==> config.mk <==
export PLATFORM = asap7
export DESIGN_NAME = imem_fetch_sequencer
export DESIGN_NICKNAME = d
export VERILOG_FILES = /design/src/rtl/imem_fetch_sequencer.sv
export SDC_FILE = /design/constraint.sdc
export NUM_CORES = 1
export LEC_CHECK = 0
export ABC_AREA = 1
export BUFFER_PORTS_ARGS = -buffer_cell BUFx2_ASAP7_75t_R
export CORE_MARGIN = 1
export CORE_UTILIZATION = 40
export CORNER = WC
export CTS_CLUSTER_DIAMETER = 30
export CTS_CLUSTER_SIZE = 14
export DETAILED_ROUTE_END_ITERATION = 7
export SYNTH_ARGS = -nofsm -noshare
export SYNTH_HDL_FRONTEND = slang
export SYNTH_SLANG_ARGS = --single-unit
==> constraint.sdc <==
# times in ps, capacitances in fF
create_clock -name clk -period 670 [get_ports clk]
set_input_delay 100.5 -clock clk [delete_from_list [all_inputs] [get_ports clk]]
set_output_delay 100.5 -clock clk [all_outputs]
set_load 5 [all_outputs]
==> src/rtl/imem_fetch_sequencer.sv <==
// Fetch sequencer for a 1-cycle-latency word-addressed instruction memory.
// Tracks one in-flight read and buffers returns in a 2-entry queue toward decode.
module imem_fetch_sequencer #(
  parameter int            AW       = 13,
  parameter int            DW       = 32,
  parameter logic [AW-1:0] RESET_PC = '0
) (
  input  logic          clk,
  input  logic          rst_n,
  input  logic          start,
  input  logic          halt,
  input  logic          redirect_valid,
  input  logic [AW-1:0] redirect_pc,
  output logic [AW-1:0] mem_addr,
  input  logic [DW-1:0] mem_rdata,
  output logic          out_valid,
  input  logic          out_ready,
  output logic [DW-1:0] out_instr,
  output logic [AW-1:0] out_pc,
  output logic          busy
);
  typedef enum logic [1:0] {IDLE, RUN, DRAIN} state_t;
  typedef struct packed {
    logic [DW-1:0] instr;
    logic [AW-1:0] pc;
  } entry_t;

  state_t        state_q, state_d;
  logic [AW-1:0] fetch_pc_q, fetch_pc_d;
  logic          inflight_q, inflight_d;
  logic [AW-1:0] inflight_pc_q, inflight_pc_d;
  logic [1:0]    count_q, count_nx;
  logic          head_q, tail_q;
  entry_t        q_mem [2];

  logic       pop, push, redir;
  logic [2:0] occ;

  assign redir    = redirect_valid && (state_q == RUN);
  assign mem_addr = redir ? redirect_pc : fetch_pc_q;
  assign pop      = (count_q != 2'd0) && out_ready;
  // A redirect kills the word returning this cycle: it belongs to the old path.
  assign push     = inflight_q && !redir;
  // Occupancy once this cycle's return lands; a new issue needs a free slot next cycle.
  assign occ      = {1'b0, count_q} + {2'b0, inflight_q} - {2'b0, pop};
  assign count_nx = redir ? 2'd0 : (count_q + {1'b0, push} - {1'b0, pop});

  assign out_valid = (count_q != 2'd0);
  assign out_instr = q_mem[head_q].instr;
  assign out_pc    = q_mem[head_q].pc;
  assign busy      = (state_q != IDLE);

  always_comb begin
    state_d       = state_q;
    fetch_pc_d    = fetch_pc_q;
    inflight_d    = 1'b0;
    inflight_pc_d = inflight_pc_q;
    case (state_q)
      IDLE: begin
        if (start) begin
          state_d    = RUN;
          fetch_pc_d = RESET_PC;
        end
      end
      RUN: begin
        if (halt) begin
          state_d = DRAIN;
          if (redir) fetch_pc_d = redirect_pc;
        end else if (redir || (occ < 3'd2)) begin
          inflight_d    = 1'b1;
          inflight_pc_d = mem_addr;
          fetch_pc_d    = mem_addr + AW'(1);
        end
      end
      DRAIN: begin
        if (!inflight_q && (count_nx == 2'd0)) state_d = IDLE;
      end
      default: state_d = IDLE;
    endcase
  end

  always_ff @(posedge clk or negedge rst_n) begin
    if (!rst_n) begin
      state_q       <= IDLE;
      fetch_pc_q    <= RESET_PC;
      inflight_q    <= 1'b0;
      inflight_pc_q <= '0;
    end else begin
      state_q       <= state_d;
      fetch_pc_q    <= fetch_pc_d;
      inflight_q    <= inflight_d;
      inflight_pc_q <= inflight_pc_d;
    end
  end

  always_ff @(posedge clk or negedge rst_n) begin
    if (!rst_n) begin
      count_q <= 2'd0;
      head_q  <= 1'b0;
      tail_q  <= 1'b0;
      for (int i = 0; i < 2; i++) q_mem[i] <= '0;
    end else begin
      count_q <= count_nx;
      if (redir) begin
        head_q <= 1'b0;
        tail_q <= 1'b0;
      end else begin
        if (push) begin
          q_mem[tail_q] <= '{instr: mem_rdata, pc: inflight_pc_q};
          tail_q        <= tail_q + 1'b1;
        end
        if (pop) head_q <= head_q + 1'b1;
      end
    end
  end
endmodule

==> results of run 1 <==
## registers in the layout, indices dropped and copies added (netlist names)
name	flops
count_q	2
fetch_pc_q	13
head_q	1
inflight_pc_q	13
inflight_q	1
q_mem	90
state_q	2
tail_q	1
## final cells by class
cell class / instances / share of cell area [%]
Inverter: 54 / 2.18
Clock inverter: 11 / 1.06
Tap cell: 112 / 2.85
Multi-Input combinational cell: 435 / 37.0
Sequential cell: 123 / 40.7
Clock buffer: 21 / 3.61
Tie cell: 123 / 4.70
Timing Repair Buffer: 119 / 7.87
## routing by layer
metal,wire length [um],global-route usage [%],vias to the layer above
M7,0,0,-
M6,0,0,0
M5,47,1.96,0
M4,163,2.85,57
M3,874,14.7,309
M2,762,18.4,3427
M1,-,-,2398
## per-stage QoR
step           util [%]  cell area [sq um]  instances
3_3_place_gp       47.2                109        966
2_1_floorplan         -               99.4        769
3_5_place_dp       47.2                109        966
5_1_grt            49.5                114        998
4_1_cts            49.5                114        998
6_report           49.5                114        998
## worst paths after layout
check                              end  cells after the start
max in group asynchronous       head_q                      2
hold / removal               q_mem[13]                      2
min in group asynchronous   state_q[0]                      1
setup reg to reg             q_mem[89]                      8
hold reg to reg              q_mem[57]                      2
setup / recovery           mem_addr[6]                      6
## power groups by stage
stage	Clock (uW)	Sequential, uW	Combinational (uW)
floorplan	0	326	449
global placement	0	331	544
detailed placement	0	333	548
CTS	183	330	551
global route	189	335	573
finish	180	330	544
## cells in the final DEF (no fill, tap or decap), types with 2 or more instances in the layout
| cell type | Yosys | layout |
|---|---|---|
| NAND2x2 | 13 | 13 |
| OAI21x1 | 37 | 37 |
| BUFx5 | 0 | 3 |
| BUFx10 | 0 | 18 |
| BUFx2 | 29 | 110 |
| BUFx8 | 0 | 2 |
| AO21x1 | 107 | 107 |
| INVx1 | 51 | 50 |
| NOR2x2 | 6 | 6 |
| OR3x1 | 3 | 3 |
| AOI21x1 | 52 | 52 |
| NOR2x1 | 116 | 116 |
| INVx5 | 0 | 3 |
| INVx4 | 1 | 4 |
| BUFx6f | 1 | 2 |
| INVx3 | 1 | 5 |
| OA21x2 | 3 | 3 |
| BUFx3 | 2 | 4 |
| DFFASRHQNx1 | 123 | 123 |
| NAND2x1 | 36 | 36 |
| AND2x2 | 53 | 53 |
| XOR2x2 | 3 | 3 |
| TIEHIx1 | 1 | 123 |
| NAND3x1 | 3 | 3 |
## cells by family after synthesis
| kind of cell | after synthesis | share of synthesized area, % |
|---|---|---|
| buf+inv | 88 | 5.44 |
| compound gates | 199 | 21.3 |
| other cells | 1 | 0.0465 |
| simple gates | 232 | 23.0 |
| flops | 123 | 49.6 |
| xor+xnor | 4 | 0.682 |
==> metrics.txt, run 1 <==
worst path arrival time=around 540 ps; switching power=451 uW; Slew Limit Fails=0; CP max-delay cell=DFFASRHQNx1; FP Rows=56; cell accounting for the most synthesized area=DFFASRHQNx1; Final WS setup=between 20 and 30 ps; GRT overflow=0; Crit. Startpoint=state_q[0]; Flop pwr share=a little under a third; Clock transition at path regs=22 ps; Int Power=around 600 uW; DRC violations left=0; Setup crit end kind=output port; Clock Power Share=17.1%; Die Y-Extent=17.3 um; slew of the pin with the lowest slew margin=between 200 and 250 ps; CP cell instances=INVx3, NAND2x2, NOR2x2, NAND2x1, NAND2x2, BUFx2; CP delay by family, top=simple AND/OR/NAND/NOR gates; WHS=about 11 ps; Reg area=around 47 sq um; leakage power=between 1 and 1.5 uW; max cap viols=0; average size of a mapped cell=between 0.1 and 0.15 sq um; final wirelength=1850 um; Setup crit start kind=register; via count=6,191; Final TNS setup=0 ps; Buf/Inv on CP=2; IO Count=between 100 and 150; Critical Path Most Common Cell=NAND2x2; core outline area=roughly 230 sq um; slew margin rel.=a little over a quarter; CTS Buf Count=17; Netlist cell types=25; Post-CTS Resized=0; Via density=just over 6; Final min period=between 600 and 700 ps; largest net degree at the start of global routing=72; DRT iter0 DRCs=~110; worst slack, placed=105 ps; Ys Warns=1; DIE AREA=~300 sq um; min-delay src=mem_rdata[0]; diodes inserted=0; share of layout cells above drive strength 1=about a quarter; Post-CTS Hold Buffers=0; PwrDens=a little over 9000 mW/mm^2; Yosys reg bits=between 100 and 150; synth cell count leaders=123 x DFFASRHQNx1, 116 x NOR2x1, 107 x AO21x1; area grow syn2layout=21.6%; combinational group share of total power=around half; area of the multi-input gates=about 42 sq um; Register-to-Register Setup Slack=approximately 93 ps; CP max stage delay=approximately 130 ps; # fillers=1,198; # setup viols final=0; Req. time, crit path=approximately 570 ps; post-DP HPWL=between 1000 and 1500 um; count leader, synth=DFFASRHQNx1; fraction of registers with async set/reset=100%; global-route wire length before repair=around 3000 um; Crit Reg-Reg Startpoint=state_q[1]; f_max=between 1500 and 2000 MHz; Skew-Pair Late Insertion Delay=122 ps; final antenna-violating net count=0; Final nets=924; Final Skew=~8.1 ps; Crit Path Class=register to output port; width of the die=between 15 and 20 um; Synth Cell Area=94.1 sq um; Max H-tree Level=4; Syn Inst Count=around 650; RePlAce Congestion=approximately 0.53; status=finished clean; VDD IR max=roughly 0.0031 V; CTS tree=done; Max clock buf depth=2; switching part of the total=42.7%; initial core utilization=around 40%; Hold Vio Cnt, Final=0; port buffer count=110; RSZ-0062 raised after global routing=false; main flop type after synthesis=DFFASRHQNx1; vias in the first global route=between 5,000 and 6,000; worst min path class=input pin to register; sequential share of the synthesized area=between 40% and 50%; # Post-CTS Setup Buffers=0; WL/cell=between 1.5 and 2 um; Area contributors post-synth=DFFASRHQNx1 50%, NOR2x1 11%, AO21x1 9.9%; Pwr Total=1050 uW; clock sinks=approximately 120; worst-path maximum fanout=14; drt pass-1 iters=4; clk root buf=BUFx4; period utilisation layout=a little over nine tenths; post-synth top area share=49.6%; gr usage total=7.70%
(Power assumes the default switching activity.)
==> inputs of run 2 (changes only) <==
Settings changed: CTS_CLUSTER_DIAMETER 30 to not set, PLACE_DENSITY set to 0.59.
==> run 2 against run 1 <==
Combinational power barely moved; worst setup slack got worse by 1.7 ps; routed wire length fell by 0.70%; clock skew fell by 0.091 ps; non-clock buffer count fell by 2; cell count fell by 0.40%; die area did not move.
==> metrics.txt, run 2 (synthesis gave the netlist of run 1 again) <==
slew of the pin with the lowest slew margin=a little under 300 ps; post-DP HPWL=1240 um; Placed Cells incl. Taps=approximately 960; Die Y-Extent=about 17 um; share of layout cells above drive strength 1=roughly a quarter; wire length on M2=~740 um; worst-path maximum fanout=14; worst min path class=input pin to register; Largest Register=q_mem; Clock transition at path regs=~21 ps; R2R depth=8; clock sinks=approximately 120; Worst Hold Depth=2; FP Rows=56; Reg area=46.6 sq um; # setup viols final=0; VDD IR max=approximately 0.0031 V; Max clock buf depth=2; DIE AREA=301 sq um; Final nets=approximately 900; leakage power=slightly above 1 uW; max FFs per register=90; diodes inserted=0; Post-CTS Resized=0; status=finished clean; RePlAce Congestion=roughly 0.52; CP max stage delay=125 ps; Slew Limit Fails=0; f_max=about 1600 MHz; port buffer count=110; CTS tree=done; routed wl M3=906 um; CP cell instances=INVx3, NAND2x2, NOR2x2, NAND2x1, NAND2x2, BUFx2; Final Non-Filler Cells=994; fin util=between 40% and 50%; Post-CTS Hold Buffers=0; IO Count=between 100 and 150; Via density=around 6.2; gr usage total=under 10%; # Post-CTS Setup Buffers=0; Setup crit end kind=output port; Req. time, crit path=about 570 ps; width of the die=about 17 um; DRC violations left=0; Buf/Inv on CP=2; vias in the first global route=just over 6,000; Max H-tree Level=4; via count=about 6,200; Final TNS setup=0 ps; core outline area=between 200 and 250 sq um; CP delay by family, top=simple AND/OR/NAND/NOR gates; commonest non-fill, non-tap cells in the layout=123 x DFFASRHQNx1, 123 x TIEHIx1, 116 x NOR2x1, 110 x BUFx2, 107 x AO21x1; final antenna-violating net count=0; CTS Buf Count=17; WL/cell=1.85 um; Skew-Pair Late Insertion Delay=~120 ps; PwrDens=roughly 9300 mW/mm^2; RSZ-0062 raised after global routing=false; global-route wire length before repair=3030 um; largest net degree at the start of global routing=between 90 and 100; Hold Vio Cnt, Final=0; Crit Path Class=register to output port; top flop regs=q_mem: 90 flops, fetch_pc_q: 13 flops, inflight_pc_q: 13 flops; DRT iter0 DRCs=105; final wirelength=1830 um; Final min period=642 ps; # fillers=about 1,200; area grow syn2layout=21.6%; worst path arrival time=roughly 540 ps; slew margin rel.=~7.6%; Final Skew=approximately 8.1 ps; Stages on worst setup path=6; Critical Path Most Common Cell=NAND2x2; GRT overflow=0; period utilisation layout=~96%; Setup crit start kind=register; CP max-delay cell=DFFASRHQNx1; initial core utilization=approximately two fifths; WHS=12.7 ps; area of the multi-input gates=between 40 and 50 sq um; clk root buf=BUFx4; drt pass-1 iters=4; max cap viols=0; DR WL M4=about 130 um
run 2: changes by cell type in the layout (fill, tap and decap cells not counted):
| cell | delta |
|---|---|
| BUFx5 | +1 |
| CKINVDCx5p33 | -1 |
| BUFx10 | +2 |
| INVx3 | -2 |
| INVx6 | -1 |
| INVx4 | -1 |
| INVx5 | -3 |
| BUFx3 | -3 |
| BUFx8 | +4 |
run 2: per-stage QoR:
step / instance area (sq um) / setup slack (ps) / power [uW]
final: 114 / 27.7 / 1070
after global routing: 114 / 1.90 / 1110
after CTS: 114 / 19.7 / 1070
after detailed placement: 109 / 103 / 880
after global placement: 109 / 110 / 873
after floorplan: 99.4 / 159 / 775
run 2: final cells by class:
| type | count | area share (%) |
|---|---|---|
| clock inverter | 3 | 0.204 |
| tie | 123 | 4.70 |
| clock buffer | 27 | 4.58 |
| multi-input combinational | 435 | 37.0 |
| inverter | 54 | 2.18 |
| timing repair buffer | 117 | 7.75 |
| sequential | 123 | 40.8 |
| tap | 112 | 2.85 |
run 2: worst paths after layout:
path,start,to,slack (ps)
max,state_q[0],mem_addr[6],28
min,mem_rdata[23],q_mem[81],13
max reg2reg,state_q[1],q_mem[12],65
min reg2reg,inflight_pc_q[4],q_mem[49],108
max in group asynchronous,rst_n,q_mem[32],490
min in group asynchronous,rst_n,q_mem[81],15
run 2: power breakdown:
group / internal (uW) / switching, uW / leakage, uW / total, uW
registers: 272 / 58.2 / 0.280 / 330
clock network: 126 / 65.4 / 0.110 / 192
logic: 224 / 318 / 0.649 / 543
run 2: metal layers:
layer	vias to the layer above	GRT usage [%]	part of all wire, %
M7	-	0	0
M6	0	0	0
M5	0	2.16	2.7
M4	56	2.22	7.3
M3	292	15.2	49
M2	3471	17.9	40
M1	2392	-	-
==> inputs of run 3 (changes only) <==
Settings changed: CELL_PAD_IN_SITES_DETAIL_PLACEMENT set to 2, CELL_PAD_IN_SITES_GLOBAL_PLACEMENT set to 2, CORE_ASPECT_RATIO set to 0.75, CORE_UTILIZATION 40 to 42, PLACE_DENSITY 0.59 to 0.85.
==> run 3 against run 2 <==
Non-clock buffer count increased by 3; die area decreased by 4.0%; combinational power increased by 2%; highest routed layer unchanged.
==> metrics.txt, run 3 (synthesis gave the netlist of run 1 again) <==
status=finished clean; worst path arrival time=543 ps; clk root buf=BUFx4; dpl cell area=108 sq um; Final min period=approximately 640 ps; CP cell instances=INVx4, NOR2x2, NAND2x2, NAND2x1, OA21x2, INVx1, BUFx2; CP delay by family, top=simple AND/OR/NAND/NOR gates; final antenna-violating net count=0; RSZ-0062 raised after global routing=false; max cap viols=0; Req. time, crit path=570 ps; Final nets=925; top flop regs=q_mem: 90 flops, fetch_pc_q: 13 flops, inflight_pc_q: 13 flops; post-DP HPWL=~1500 um; port buffer count=110; commonest non-fill, non-tap cells in the layout=123 x DFFASRHQNx1, 123 x TIEHIx1, 116 x NOR2x1, 114 x BUFx2, 107 x AO21x1; Buf/Inv on CP=3; max FFs per register=90; Slew Limit Fails=0; area grow syn2layout=20.7%; Largest Register=q_mem; Max H-tree Level=4; RePlAce Congestion=between 0.5 and 0.6; initial core utilization=between 40% and 50%; gr usage total=under 10%; Stages on worst setup path=7; global-route wire length before repair=3420 um; largest net degree at the start of global routing=80; Final WS setup=26.1 ps; DR WL M4=~190 um; Post-CTS Resized=0; leakage power=between 1 and 1.5 uW; Register-to-Register Setup Slack=around 63 ps; final instance area=~110 sq um; IO Count=approximately 110; # setup viols final=0; DIE AREA=~290 sq um; slew of the pin with the lowest slew margin=278 ps; diodes inserted=0; Post-CTS Hold Buffers=0; FP Rows=47; r2r endpoint=fetch_pc_q[3]; DRC violations left=0; f_max=1550 MHz; Final TNS setup=0 ps; Hold Vio Cnt, Final=0; core outline area=~220 sq um; slew margin rel.=between 10 and 15%; Max clock buf depth=2; VDD IR max=0.00287 V; worst min path class=input pin to register; CTS Buf Count=17; CP Capture Point=mem_addr[12]; fin util=52.0%; drt pass-1 iters=4; final wirelength=2140 um; share of layout cells above drive strength 1=a little over a quarter; routed wl M3=~1000 um; Final Non-Filler Cells=between 900 and 1,000; worst slack, placed=94.1 ps; period utilisation layout=around 96%; PwrDens=roughly 9300 mW/mm^2; Clock transition at path regs=about 23 ps; CP max-delay cell=DFFASRHQNx1; Final Skew=between 8 and 9 ps; via count=6,525; Setup crit end kind=output port; CP max stage delay=131 ps; Crit. Startpoint=state_q[1]; vias in the first global route=about 6,600; Placed Cells incl. Taps=about 950; GRT overflow=0; Die Y-Extent=around 15 um; Setup crit start kind=register; CTS tree=done; clock sinks=123; R2R depth=9; worst-path maximum fanout=17; width of the die=slightly below 20 um; wire length on M2=roughly 850 um; DRT iter0 DRCs=129; Crit Reg-Reg Startpoint=state_q[0]; Crit Path Class=register to output port; WL/cell=2.18 um; Via density=between 6 and 7; Skew-Pair Late Insertion Delay=about 120 ps
[run 3: how the worst min path moves through the flow]
stage	slack (ps)	end	startpoint	cells past startpoint
floorplan	72	count_q[0]	rst_n	0
global placement	109	fetch_pc_q[12]	fetch_pc_q[12]	3
detailed placement	110	q_mem[76]	q_mem[76]	2
CTS	6	q_mem[81]	mem_rdata[23]	2
global route	2	q_mem[80]	mem_rdata[22]	2
finish	10	q_mem[81]	mem_rdata[23]	2
[run 3: layout make-up]
cell class,instances,area [sq um]
fill,1450,105
sequential,123,46.6
multi-input combinational,435,42.3
timing repair buffer,120,9.07
tie,123,5.38
clock buffer,20,3.95
tap,94,2.74
inverter,54,2.48
clock inverter,12,1.06
[run 3: where the power goes]
part / internal [uW] / switching (uW)
clock network: 103 / 74.9
registers: 271 / 59.5
logic: 225 / 326
[run 3: per-stage QoR]
stage / total power, uW / hold slack (ps)
finish: 1060 / 9.92
global placement: 875 / 109
CTS: 1070 / 6.34
global route: 1100 / 2.16
detailed placement: 890 / 110
floorplan: 775 / 72.3
[run 3: routing by layer]
metal | part of all wire [%] | global-route usage [%] | up-vias
M1 | - | - | 2400
M2 | 40 | 21.5 | 3740
M3 | 49 | 18.7 | 321
M4 | 8.7 | 3.37 | 64
M5 | 2.5 | 1.78 | 0
M6 | 0 | 0 | 0
M7 | 0 | 0 | -
[run 3: timing repair]
action	4_1_cts	5_1_grt
setup buffers	0	2
hold endpoints to repair	0	0
endpoints found under the setup margin	0	1
